File: config.mk
export PLATFORM = ihp-sg13g2
export DESIGN_NAME = mem_arbiter
export DESIGN_NICKNAME = d
export VERILOG_FILES = /design/src/rtl/mem_arbiter.sv
export SDC_FILE = /design/constraint.sdc
export NUM_CORES = 1
export LEC_CHECK = 0
export ABC_CLOCK_PERIOD_IN_PS = 1300
export BUFFER_PORTS_ARGS = -buffer_cell sg13g2_buf_4
export CAP_MARGIN = 20
export CORE_AREA = 30 30 93 96
export CTS_BUF_LIST = sg13g2_buf_2 sg13g2_buf_4 sg13g2_buf_8
export CTS_CLUSTER_DIAMETER = 50
export DETAILED_ROUTE_END_ITERATION = 6
export DIE_AREA = 0 0 123 126
export SLEW_MARGIN = 20
export SYNTH_ARGS = -nofsm -noshare
export SYNTH_HDL_FRONTEND = slang
export SYNTH_SLANG_ARGS = --single-unit
File: constraint.sdc
create_clock -name clk -period 1.3 [get_ports clk]
set_input_delay 0.065 -clock clk [delete_from_list [all_inputs] [get_ports clk]]
set_output_delay 0.065 -clock clk [all_outputs]
set_load 0.02 [all_outputs]
File: src/rtl/mem_arbiter.sv
// Round-robin arbiter sharing one synchronous memory between the CPU and the loader/debug port.
// Grant one cycle after a request edge, read data the cycle after the grant; requesters hold req until granted.
module mem_arbiter #(
    parameter int AWIDTH   = 5,
    parameter int DWIDTH   = 8,
    parameter int LOCK_MAX = 8
) (
    input  logic              clk,
    input  logic              rst,
    input  logic              cpu_req,
    input  logic              cpu_wr,
    input  logic [AWIDTH-1:0] cpu_addr,
    input  logic [DWIDTH-1:0] cpu_wdata,
    output logic              cpu_gnt,
    output logic              cpu_rvalid,
    output logic [DWIDTH-1:0] cpu_rdata,
    input  logic              ldr_req,
    input  logic              ldr_wr,
    input  logic [AWIDTH-1:0] ldr_addr,
    input  logic [DWIDTH-1:0] ldr_wdata,
    input  logic              ldr_lock,
    output logic              ldr_gnt,
    output logic              ldr_rvalid,
    output logic [DWIDTH-1:0] ldr_rdata,
    output logic              mem_rd,
    output logic              mem_wr,
    output logic [AWIDTH-1:0] mem_addr,
    output logic [DWIDTH-1:0] mem_wdata,
    input  logic [DWIDTH-1:0] mem_rdata
);

    typedef enum logic [1:0] {
        IDLE  = 2'd0,
        G_CPU = 2'd1,
        G_LDR = 2'd2
    } state_t;

    localparam int CW = (LOCK_MAX > 1) ? $clog2(LOCK_MAX) : 1;
    localparam logic [CW-1:0] CNT_MAX = CW'(LOCK_MAX - 1);

    state_t          state_q, state_d;
    logic            last_ldr_q, last_ldr_d;
    logic [CW-1:0]   lock_cnt_q, lock_cnt_d;
    logic            cpu_rvalid_q, cpu_rvalid_d;
    logic            ldr_rvalid_q, ldr_rvalid_d;
    logic            cpu_at_limit;

    // The CPU only forces the loader off once it has waited through LOCK_MAX locked grants.
    assign cpu_at_limit = cpu_req && (lock_cnt_q == CNT_MAX);

    always_comb begin
        state_d = state_q;
        unique case (state_q)
            IDLE: begin
                if (cpu_req && ldr_req) begin
                    state_d = last_ldr_q ? G_CPU : G_LDR;
                end else if (cpu_req) begin
                    state_d = G_CPU;
                end else if (ldr_req) begin
                    state_d = G_LDR;
                end
            end
            G_CPU: begin
                state_d = ldr_req ? G_LDR : IDLE;
            end
            G_LDR: begin
                if (ldr_lock && ldr_req && !cpu_at_limit) begin
                    state_d = G_LDR;
                end else if (cpu_req) begin
                    state_d = G_CPU;
                end else begin
                    state_d = IDLE;
                end
            end
            default: state_d = IDLE;
        endcase
    end

    always_comb begin
        lock_cnt_d = '0;
        if (state_q == G_LDR && state_d == G_LDR && cpu_req) begin
            lock_cnt_d = (lock_cnt_q == CNT_MAX) ? lock_cnt_q : lock_cnt_q + CW'(1);
        end
    end

    always_comb begin
        last_ldr_d = last_ldr_q;
        if (state_q == G_CPU) begin
            last_ldr_d = 1'b0;
        end else if (state_q == G_LDR) begin
            last_ldr_d = 1'b1;
        end
    end

    assign cpu_gnt = (state_q == G_CPU);
    assign ldr_gnt = (state_q == G_LDR);

    assign mem_rd    = (cpu_gnt && !cpu_wr) || (ldr_gnt && !ldr_wr);
    assign mem_wr    = (cpu_gnt && cpu_wr) || (ldr_gnt && ldr_wr);
    assign mem_addr  = cpu_gnt ? cpu_addr  : (ldr_gnt ? ldr_addr  : '0);
    assign mem_wdata = cpu_gnt ? cpu_wdata : (ldr_gnt ? ldr_wdata : '0);

    // The return flag follows whoever issued the read, regardless of the current owner.
    assign cpu_rvalid_d = cpu_gnt && !cpu_wr;
    assign ldr_rvalid_d = ldr_gnt && !ldr_wr;

    always_ff @(posedge clk) begin
        if (rst) begin
            state_q      <= IDLE;
            last_ldr_q   <= 1'b1;
            lock_cnt_q   <= '0;
            cpu_rvalid_q <= 1'b0;
            ldr_rvalid_q <= 1'b0;
        end else begin
            state_q      <= state_d;
            last_ldr_q   <= last_ldr_d;
            lock_cnt_q   <= lock_cnt_d;
            cpu_rvalid_q <= cpu_rvalid_d;
            ldr_rvalid_q <= ldr_rvalid_d;
        end
    end

    assign cpu_rvalid = cpu_rvalid_q;
    assign ldr_rvalid = ldr_rvalid_q;
    assign cpu_rdata  = cpu_rvalid_q ? mem_rdata : '0;
    assign ldr_rdata  = ldr_rvalid_q ? mem_rdata : '0;

endmodule

==> summary by stage, run 1 <==
Drt
Summed over all layers, the routed wires come to around 5400 µm. The detailed router's first-iteration violation count is 19. The vias after detailed routing is about 840.

The average wire per standard cell is 30.4 µm. For this run, design rule violations remaining after detail routing come to 0. Detailed routing placed a total of 3360 µm of wire on Metal3. Detailed routing placed a total of 11 µm of wire on Metal4. The first detailed-routing pass ran for 4 iterations. The number of vias per cell after detailed routing is around 4.7. The length of routed wiring on Metal2 is between 1500 and 2000 µm. The number of nets still failing antenna checks after routing is 0.

STA
Dividing the final minimum period by the clock period gives approximately four fifths. The worst-case hold slack is about 53 ps. The relative max-transition margin is 93.2%. The post-route clock skew is 2.38 ps. The count of endpoints failing hold in the final timing report is 0. The final critical delay including setup and external delays is ~1100 ps.

The transition time at the pin with the least slew margin is 170 ps. The number of max-fanout violations in the final report is 0. Derived from the worst setup path, the maximum achievable clock frequency is 938 MHz. After layout, the worst setup slack is 234 ps. Adding up every negative setup slack in the final design gives 0 ps. Setup repair after global routing left no endpoint under its margin.

The number of max-slew violations in the final report is 0. The setup violation total in the final timing report is 0.

Setup path
Measured in cells, the most critical reg-to-reg path has a length of 5. The startpoint type of the worst setup path is a flop. The critical path is of the flop to output port type. The worst stage delay on the critical path is around 200 ps. The critical-path cell with the highest stage delay is dfrbpq_1. The total stage count of the critical path is 5. STA puts the critical path data required time at 1240 ps. STA puts the critical path data arrival time at 1000 ps. The signal on the critical path passes through nor2b_1 -> buf_1 -> nand2b_1 -> o21ai_1 -> buf_4. The critical path contains buffers and inverters numbering 2 combined. The largest driver fanout on the critical path is 6. STA classifies the critical path endpoint as an output port.

The dominant delay contributor by cell family on the critical path is buffers and inverters.

Placed design
The placement-stage worst setup slack is 413 ps. The congestion estimate from routability-driven global placement came to between 0.6 and 0.7. In this run the cell area measured after placement is 0.00226 mm². Input and output buffers added on the ports amount to 75. Summed over all nets, the half-perimeter wirelength after detailed placement is 5000 µm. After detailed placement, the design holds a cell count of 173.

Floorplan
Across the placement rows, the number of tap cells is 0. The top-level port count is between 70 and 80. The chip height is 126 µm. After floorplanning, the core was sized to cover 0.00401 mm².

The die covers 0.0155 mm². The die is 123 µm wide. The starting density of the core is between 20% and 30%.

The total number of placement rows is 17.

Clocking
The worst-case clock buffer depth is 2. The tree built by TritonCTS fans out to 8 sinks. The clock transition at the registers of the reported paths is about 50 ps. The tree is rooted in a buf_2. The H-tree depth is 1. The post-CTS repair timing setup buffer count is 0. The cts-stage hold buffer count is 0.

The number of buffers added by the clock tree synthesis step is 3. The CTS tree is built. The later pin in the worst-skew pair is clocked with a latency of 150 ps. The number of instances resized during post-cts repair is 0.

Power and ir drop
Summed over all cells, the static leakage comes to roughly 0.13 µW. The areal power density over the cells is ~300 mW/mm². The worst vdd rail ir drop is 4280 µV.

Global routing
Global routing used 8.84% of the available Metal2 tracks. The number of antenna violations at the first check in global routing is 0. The largest net degree at the start of global routing is 9.

In the global route stage, Metal4 resource usage came out at 0%. The highest-utilization routing layer at the global route stage is Metal3. The global-route usage over all layers is 4.79%. For this run the aggregate overflow at the end of global routing stands at 0. The via count of the first global-routing pass is 929. For this run, global-route usage on Metal3 was measured as about a tenth. The wire length of the first global-routing pass is around 7600 µm.

Job
The max capacitance violation total is 0.

Logic synthesis
The synthesized area is 0.00111 mm². Synthesis produced a netlist whose cell count is 87. The part of the Yosys area used for sequential elements is 35.4%. The mean cell area of the mapped netlist is between 10 and 15 µm². For this run, the number of Yosys warnings is 1. In this run, distinct cell masters in the synthesized netlist total 21. The register bit count reported by yosys is 8.

Layout
The finished cells cover around 0.0023 mm². The share of layout cells above drive strength 1 is 46.0%. The finished layout holds 176 standard cells, fillers aside. The area growth from synthesis to layout is 106%. The net count reported at finish is 219. The fill cell total of the finished layout is 231. The number of antenna diodes is 0.

Status
The flow ran to the end, and the final reports show no timing, DRC or antenna violations.

Hold path
The min-delay analysis places its worst path in the category primary input to flop. The worst hold path passes through 2 cells.
[flip-flops by register name (all words and copies together) (netlist names)]
| register | cells |
|---|---|
| lock_cnt_q | 3 |
| state_q | 2 |
| cpu_rvalid | 1 |
| last_ldr_q | 1 |
| ldr_rvalid | 1 |
[synth_stat cells, drive strengths merged]
library cell / number / area [µm²]
a21o: 1 / 12.7
a21oi: 3 / 27.2
a22oi: 14 / 152
and2: 17 / 154
and3: 1 / 12.7
buf: 3 / 41.7
dfrbpq: 8 / 392
inv: 17 / 98.0
nand2b: 3 / 32.7
nand3: 2 / 18.1
nand3b: 1 / 12.7
nand4: 2 / 21.8
nor2: 2 / 14.5
nor2b: 3 / 27.2
nor3: 4 / 36.3
nor4: 1 / 10.9
o21ai: 4 / 36.3
tiehi: 1 / 7.26
[per-layer routing]
layer	share of wire (%)	vias to the layer above
Metal5	0	-
Metal3	63	6
Metal1	-	473
Metal2	37	356
Metal4	0.21	0
[report_power, final]
part           switching [µW]  internal [µW]
clock                    53.6           45.7
sequential               3.83            339
combinational             104            130
[worst register-to-register path: stages, from the launching register on]
cell      delay (ps)
dfrbpq_1         190
nand2b_2         140
inv_4             50
buf_2            120
nand3_1          150
nor3_1           120
[path summary, 6_finish.rpt]
check,from,end,slack (ps)
worst max-delay path,state_q[0],mem_rd,230
worst min-delay path,rst,state_q[1],50
worst max register to register,state_q[0],lock_cnt_q[0],400
worst min register to register,lock_cnt_q[2],lock_cnt_q[2],320
[kinds of logic (layout without fill, tap and decap cells)]
kind of cell,Yosys count,count (layout),synth area share (%)
AO/OA/AOI/OAI,22,22,20.6
buffers and inverters,20,102,12.6
flip-flops,8,8,35.4
other,1,8,0.655
AND/OR/NAND/NOR,36,36,30.8
[per-stage QoR]
| stage | power (µW) | util, % |
|---|---|---|
| floorplan | 437 | - |
| global placement | 579 | 56.3 |
| detailed placement | 584 | 56.3 |
| CTS | 682 | 57.0 |
| global route | 706 | 57.0 |
| finish | 677 | 57.0 |
[cell type report]
| type | instances | area, µm² | area share (%) |
|---|---|---|---|
| repair buffers | 82 | 1140 | 49.9 |
| multi-input cells | 58 | 570 | 24.9 |
| flip-flops and latches | 8 | 392 | 17.1 |
| inverters | 17 | 98.0 | 4.29 |
| tie cells | 8 | 58.1 | 2.54 |
| clock buffers | 3 | 27.2 | 1.19 |
[cell usage in the layout (no fill, tap or decap), types with 2 or more instances in the layout]
| master | netlist | final |
|---|---|---|
| buf_4 | 0 | 75 |
| o21ai_1 | 4 | 4 |
| buf_1 | 0 | 6 |
| and2_1 | 17 | 17 |
| a22oi_1 | 14 | 14 |
| inv_1 | 16 | 16 |
| nand3_1 | 2 | 2 |
| nand2b_1 | 2 | 2 |
| dfrbpq_1 | 8 | 8 |
| nor2_1 | 2 | 2 |
| a21oi_1 | 3 | 3 |
| nor2b_1 | 3 | 3 |
| tiehi | 1 | 8 |
| nand4_1 | 2 | 2 |
| buf_2 | 2 | 4 |
| nor3_1 | 4 | 4 |
Power figures use the tool's default switching activity.
==> run 2, diff against run 1 <==
--- a/config.mk
+++ b/config.mk
@@ -5,7 +5,7 @@
 export SDC_FILE = /design/constraint.sdc
 export NUM_CORES = 1
 export LEC_CHECK = 0
-export ABC_CLOCK_PERIOD_IN_PS = 1300
+export ABC_CLOCK_PERIOD_IN_PS = 1000
 export BUFFER_PORTS_ARGS = -buffer_cell sg13g2_buf_4
 export CAP_MARGIN = 20
 export CORE_AREA = 30 30 93 96
==> constraint.sdc (replaced) <==
create_clock -name clk -period 1 [get_ports clk]
set_input_delay 0.05 -clock clk [delete_from_list [all_inputs] [get_ports clk]]
set_output_delay 0.05 -clock clk [all_outputs]
set_load 0.02 [all_outputs]
==> summary by stage, run 2 (synthesis results as in run 1) <==
Setup path
The setup slack on the worst flop-to-flop path is 240 ps (-160 ps). The arrival time of the worst setup path came to 890 ps (-110 ps). The worst stage delay on the critical path is 200 ps (about the same). The required time of the critical path came to 950 ps (-290 ps). In this run the worst setup path begins at state_q[0]. The critical path in this run is classified as flop to output port.

The critical-path cell with the highest stage delay is dfrbpq_1. The critical path goes through nor2b_2 -> buf_2 -> buf_8 -> a22oi_1 -> inv_1 -> buf_4. In this run the critical register-to-register path is captured at state_q[0].

In this run the critical register-to-register path is launched from lock_cnt_q[1]. In this run the worst setup path terminates at mem_wdata[6]. The kind of capture point of the worst setup path is an output port. The cell family contributing the most delay on the critical path is buffers and inverters. The worst path buffer plus inverter count is 4 (+2).

The largest driver fanout on the critical path is 7 (+1). The startpoint type of the worst setup path is a flop. The total stage count of the critical path is 6 (+1). The number of cell instances on the worst register-to-register path is 3 (-2).

Placed design
The global placement routability congestion is 0.612 (-5.0%). The quantity of I/O buffers inserted on ports is 75 (unchanged). The placement-stage worst setup slack is 159 ps (-253 ps). The placed wire-length estimate came to 4870 µm (-2.5%).

The total placed instance area is 0.00227 mm² (+0.32%).

Power and ir drop
The worst vdd rail ir drop came to 3240 µV (-24%). The reported leakage power was 0.129 µW (-0.71%). The total power after layout is 889 µW (+31%). The areal power density over the cells is 381 mW/mm² (+29%).

Layout
The number of flip-flops in the largest register is 3 (unchanged). In the layout the commonest cells are buf_4, and2_1, inv_1. The share of layout cells above drive strength 1 is 48.9% (+2.9 points).

The library cell used most frequently in the layout, excluding fill and tap cells, is buf_4. The area growth from synthesis to layout is 110%. The register with the most flip-flops in the final layout is lock_cnt_q. The net count reported at finish came to 221 (+0.91%). The final standard cell area without fillers is 0.00233 mm² (+2.1%). In the final layout, the registers with the most flip-flops are lock_cnt_q: 3 flops, state_q: 2 flops. The number of antenna diodes came to 0 (unchanged). The fill cell total of the finished layout is 223 (-3.5%).

Hold path
The path class of the tightest hold or removal check is primary input to flop.

Drt
The highest metal layer with signal wires is Metal4. The number of nets still failing antenna checks after routing is 0 (unchanged). The routed length on Metal4 is 15 µm (+36%). The residual DRC count is 0 (unchanged).

The detailed-router iteration count before antenna repair came to 4 (unchanged). The number of vias per cell after detailed routing came to 4.79 (+1.0%). The detailed-routed wire length on Metal3 is 3380 µm (+0.66%).

The length of routed wiring on Metal2 was 1960 µm (-1.3%). The average wire per standard cell was 30.1 µm (-1.1%). The detailed-route wire length is 5350 µm (unchanged). The detailed router's first-iteration violation count came to 48 (+29). The vias after detailed routing is 853 (+2.2%).

STA
For the finished layout, the period the worst path requires is 944 ps. The highest achievable clock rate is 1060 MHz. The count of endpoints failing hold in the final timing report was 0 (unchanged). The setup violation total in the final timing report is 0 (unchanged). The relative max-transition margin was 93.7% (+0.45 points).

The transition time at the pin with the least slew margin is 159 ps (-11.3 ps). The number of max-slew violations in the final report is 0 (unchanged). The worst setup slack after layout came to 56.3 ps (-178 ps).

The total negative slack for setup checks came to 0 ps (unchanged). The post-route clock skew is 0.803 ps (-1.58 ps). The worst path uses 94.4% of the clock period. The number of max-fanout violations in the final report is 0 (unchanged). The worst-case hold slack is 37.9 ps (-14.7 ps).

Floorplan
The total number of placement rows is 17 (unchanged). The well tap count came to 0 (unchanged). The starting density of the core is 27.6% (unchanged).

The top-level port count is 76 (unchanged). The chip height was 126 µm (unchanged). The die boundary width was 123 µm (unchanged).

The placeable core area is 0.00401 mm² (unchanged). The die outline area is 0.0155 mm² (unchanged).

Global routing
The number of antenna violations at the first check in global routing is 0 (unchanged). The aggregate global routing overflow came to 0 (unchanged). The global-route usage over all layers is 4.76% (-0.026 points). The wire length of the first global-routing pass was 7620 µm (-0.38%). The via count of the first global-routing pass came to 938 (+0.97%). The largest net degree at the start of global routing is 9 (unchanged).

Status
The flow ran to the end, and the final reports show no timing, DRC or antenna violations.

Clocking
The clock transition at the registers of the reported paths came to 50 ps (about the same). The worst-case clock buffer depth is 2 (unchanged). The tree is rooted in a buf_2. The number of clock sinks came to 8 (unchanged).

The H-tree depth is 1 (unchanged). The cts-stage hold buffer count is 0 (unchanged). The number of buffers added by the clock tree synthesis step was 3 (unchanged).

TritonCTS built the clock tree. The latest clock arrival within the worst-skew pair came to 150 ps (about the same).

Job
The max capacitance violation total was 0 (unchanged).
==> run 2: cell count changes in the layout (fill, tap and decap cells not counted), sizes merged <==
| cell | previous run | this run |
|---|---|---|
| buf | 85 | 87 |
==> run 2: routing by layer <==
metal   global-route usage (%)  vias to the layer above
Metal5                       0                        -
Metal4                       0                        0
Metal3                    10.1                        4
Metal2                    8.72                      371
Metal1                       -                      478
==> run 2: what timing repair did <==
item	4_1_cts	5_1_grt
endpoints found under the setup margin	6	14
setup buffers	0	1
resized for setup	2	6
pin swaps	0	0
==> run 2: worst reg2reg max path, stage by stage (launching register included) <==
cell and delay [ps]:
dfrbpq_1 230, nand4_1 170, nand3_1 130, a21o_1 120
==> run 2: area by class of cell <==
class	instances	area [µm²]	area share (%)
Multi-Input combinational cell	58	573	24.6
Timing Repair Buffer	84	1180	50.8
Clock buffer	3	27.2	1.17
Sequential cell	8	392	16.8
Tie cell	8	58.1	2.49
Inverter	17	98.0	4.20
==> run 2: metrics by stage <==
stage / util, % / std cells
final: 58.2 / 178
after floorplan: - / 94
after CTS: 57.6 / 177
after global routing: 58.2 / 178
after global placement: 56.5 / 174
after detailed placement: 56.5 / 174
==> run 2: worst min path at each step <==
| stage | depth (start not counted) | to | startpoint |
|---|---|---|---|
| final | 2 | ldr_rvalid | ldr_wr |
| after global routing | 2 | state_q[1] | rst |
| after CTS | 2 | state_q[1] | rst |
| after detailed placement | 2 | state_q[1] | rst |
| after global placement | 2 | state_q[1] | rst |
| after floorplan | 1 | state_q[1] | rst |
==> run 2: where the power goes <==
group / switching, µW / internal (µW)
sequential: 5.49 / 442
combinational: 137 / 181
clock: 65.4 / 59.2
total: 208 / 682
==> run 3, diff against run 2 <==
--- a/config.mk
+++ b/config.mk
@@ -13,6 +13,7 @@
 export CTS_CLUSTER_DIAMETER = 50
 export DETAILED_ROUTE_END_ITERATION = 6
 export DIE_AREA = 0 0 123 126
+export REMOVE_ABC_BUFFERS = 1
 export SLEW_MARGIN = 20
 export SYNTH_ARGS = -nofsm -noshare
 export SYNTH_HDL_FRONTEND = slang
==> summary by stage, run 3 (synthesis results as in run 1) <==
Setup path
The number of cell instances on the worst register-to-register path came to 4 (+1). The arrival time of the worst setup path was 890 ps (about the same). The required time of the critical path is 950 ps (about the same). The launching point of the worst reg2reg path is state_q[0]. The setup slack on the worst flop-to-flop path was 200 ps (-40 ps). The startpoint type of the worst setup path is a flop. The kind of capture point of the worst setup path is an output port. The largest driver fanout on the critical path came to 8 (+1). The kind of critical path is flop to output port. The worst flop-to-flop path endpoint is lock_cnt_q[0].

Job
The max capacitance violation total is 0 (unchanged).

Clocking
The H-tree depth was 1 (unchanged). TritonCTS built the clock tree. The number of clock sinks came to 8 (unchanged). The number of buffers added by the clock tree synthesis step came to 3 (unchanged). The cts-stage hold buffer count was 0 (unchanged). The clock transition at the registers of the reported paths was 50 ps (about the same). The cell sitting at the root of the clock tree is a buf_2. The worst-case clock buffer depth is 2 (unchanged). The latest clock arrival within the worst-skew pair is 160 ps (about the same).

Power and ir drop
The reported leakage power came to 0.128 µW (-0.40%). The internal power summed over all cells is 678 µW (-0.56%). The share of total power in sequential cells came to 50.0% (-0.3 points). The clock network power share is 15.2% (+1.2 points).

The combinational cell fraction of total power was 34.8% (-0.9 points). The switching part of the total is 24.1% (+0.75 points). The worst vdd rail ir drop is 2560 µV (-21%). The areal power density over the cells is 385 mW/mm² (+1.1%). The switching power is 215 µW (+3.6%).

Placed design
The placement-stage worst setup slack is 125 ps (-33.8 ps). The global placement routability congestion is 0.638 (+4.3%). The total placed instance area came to 0.00225 mm² (-0.64%). The quantity of I/O buffers inserted on ports is 75 (unchanged).

The placed wire-length estimate is 4890 µm (+0.42%).

Drt
The length of routed wiring on Metal2 is 2130 µm (+9.0%). The routed length on Metal4 is 5 µm (-67%). The number of vias per cell after detailed routing was 4.80 (+0.21%). The detailed-route wire length is 5360 µm (+0.13%). The number of nets still failing antenna checks after routing was 0 (unchanged). The highest metal layer with signal wires is Metal4. The vias after detailed routing came to 850 (-0.35%). The detailed-routed wire length on Metal3 is 3220 µm (-4.7%). The detailed router's first-iteration violation count is 28 (-42%).

The detailed-router iteration count before antenna repair is 4 (unchanged). The average wire per standard cell is 30.3 µm (+0.70%). The residual DRC count is 0 (unchanged).

Layout
The commonest non-fill, non-tap cell in the layout is buf_4. The final standard cell area without fillers came to 0.00232 mm² (-0.62%). The number of antenna diodes is 0 (unchanged). The share of layout cells above drive strength 1 is 48.0% (-0.85 points). The net count reported at finish is 220 (-0.45%). The area growth from synthesis to layout is 109%. The largest register by flop count is lock_cnt_q.

The number of flip-flops in the largest register came to 3 (unchanged). The largest registers in the layout are lock_cnt_q: 3 flops, state_q: 2 flops. In the layout the commonest cells are buf_4, and2_1, inv_1.

Hold path
The min-delay analysis places its worst path in the category primary input to flop. The worst hold path begins at ldr_wr. The path with the worst hold slack has its endpoint at ldr_rvalid. The worst hold path depth is 2 (unchanged).

STA
The setup violation total in the final timing report is 0 (unchanged). The relative max-transition margin was 93.1% (-0.55 points). The count of endpoints failing hold in the final timing report was 0 (unchanged). The number of max-fanout violations in the final report was 0 (unchanged).

The number of max-slew violations in the final report is 0 (unchanged). Setup repair after global routing could not meet its margin everywhere. The final critical delay including setup and external delays came to 937 ps (-6.56 ps). The post-route fraction of the period consumed by the critical path is 93.7% (-0.66 points).

The post-route clock skew is 1.87 ps (+1.07 ps). The transition time at the pin with the least slew margin was 173 ps (+13.9 ps). The highest achievable clock rate is 1070 MHz (+0.70%). The worst setup slack after layout was 62.9 ps (+6.56 ps).

Global routing
The global-route usage over all layers is 4.83% (+0.064 points). The largest net degree at the start of global routing is 9 (unchanged). The aggregate global routing overflow came to 0 (unchanged).

The number of antenna violations at the first check in global routing is 0 (unchanged). The wire length of the first global-routing pass is 7740 µm (+1.6%). The via count of the first global-routing pass was 943 (+0.53%).

Floorplan
The top-level port count is 76 (unchanged). The starting density of the core is 27.6% (unchanged). The placeable core area is 0.00401 mm² (unchanged). The die outline area is 0.0155 mm² (unchanged). The die boundary width came to 123 µm (unchanged). The well tap count is 0 (unchanged). The total number of placement rows came to 17 (unchanged). The chip height is 126 µm (unchanged).

Status
The flow ran to the end, and the final reports show no timing, DRC or antenna violations.
run 3: cell count changes in the layout (fill, tap and decap cells not counted), sizes merged:
cell / delta
buf: -1
run 3: critical path, cell delays in order (launching register included):
cell and delay (ps):
dfrbpq_1 190, nand2b_2 130, inv_4 60, buf_1 130, a22oi_1 80, inv_1 40, buf_4 100
run 3: cell type report:
type,count,area [µm²]
Clock buffer,3,27.2
Multi-Input combinational cell,58,573
Tie cell,8,58.1
Timing Repair Buffer,83,1170
Sequential cell,8,394
Fill cell,232,1690
Inverter,17,98.0
run 3: worst max-delay path by stage:
stage                    start           end  slack, ps  cells after the start
floorplan           state_q[0]   mem_addr[0]        -10                      3
global route        state_q[0]  mem_wdata[7]         -4                      5
CTS                 state_q[1]  mem_wdata[5]         40                      6
global placement    state_q[0]  mem_wdata[5]        170                      5
finish              state_q[0]  mem_wdata[2]         60                      6
detailed placement  state_q[0]  mem_wdata[5]        130                      5
run 3: routing by layer:
layer / GRT usage, % / vias up
Metal3: 9.82 / 2
Metal4: 0 / 0
Metal2: 9.35 / 377
Metal1: - / 471
Metal5: 0 / -
run 3: timing repair:
action	CTS	global route
setup buffers	0	2
setup endpoints to repair	12	13
gates resized for setup	3	4
run 3: per-stage QoR:
step,power [µW],hold slack (ps),TNS [ps],util (%),std cells
after floorplan,558,103,-196,-,91
after global placement,751,199,0,56.2,172
after detailed placement,755,198,0,56.2,172
after CTS,891,26.0,0,57.0,175
after global routing,931,24.0,-3.89,57.8,177
final,893,30.4,0,57.8,177
run 3: power by group through the flow:
stage	combinational [µW]	sequential (µW)	clock, µW
6_report	311	447	135
5_1_grt	334	447	150
4_1_cts	307	446	139
3_5_place_dp	303	452	0
3_3_place_gp	299	451	0
2_1_floorplan	104	453	0
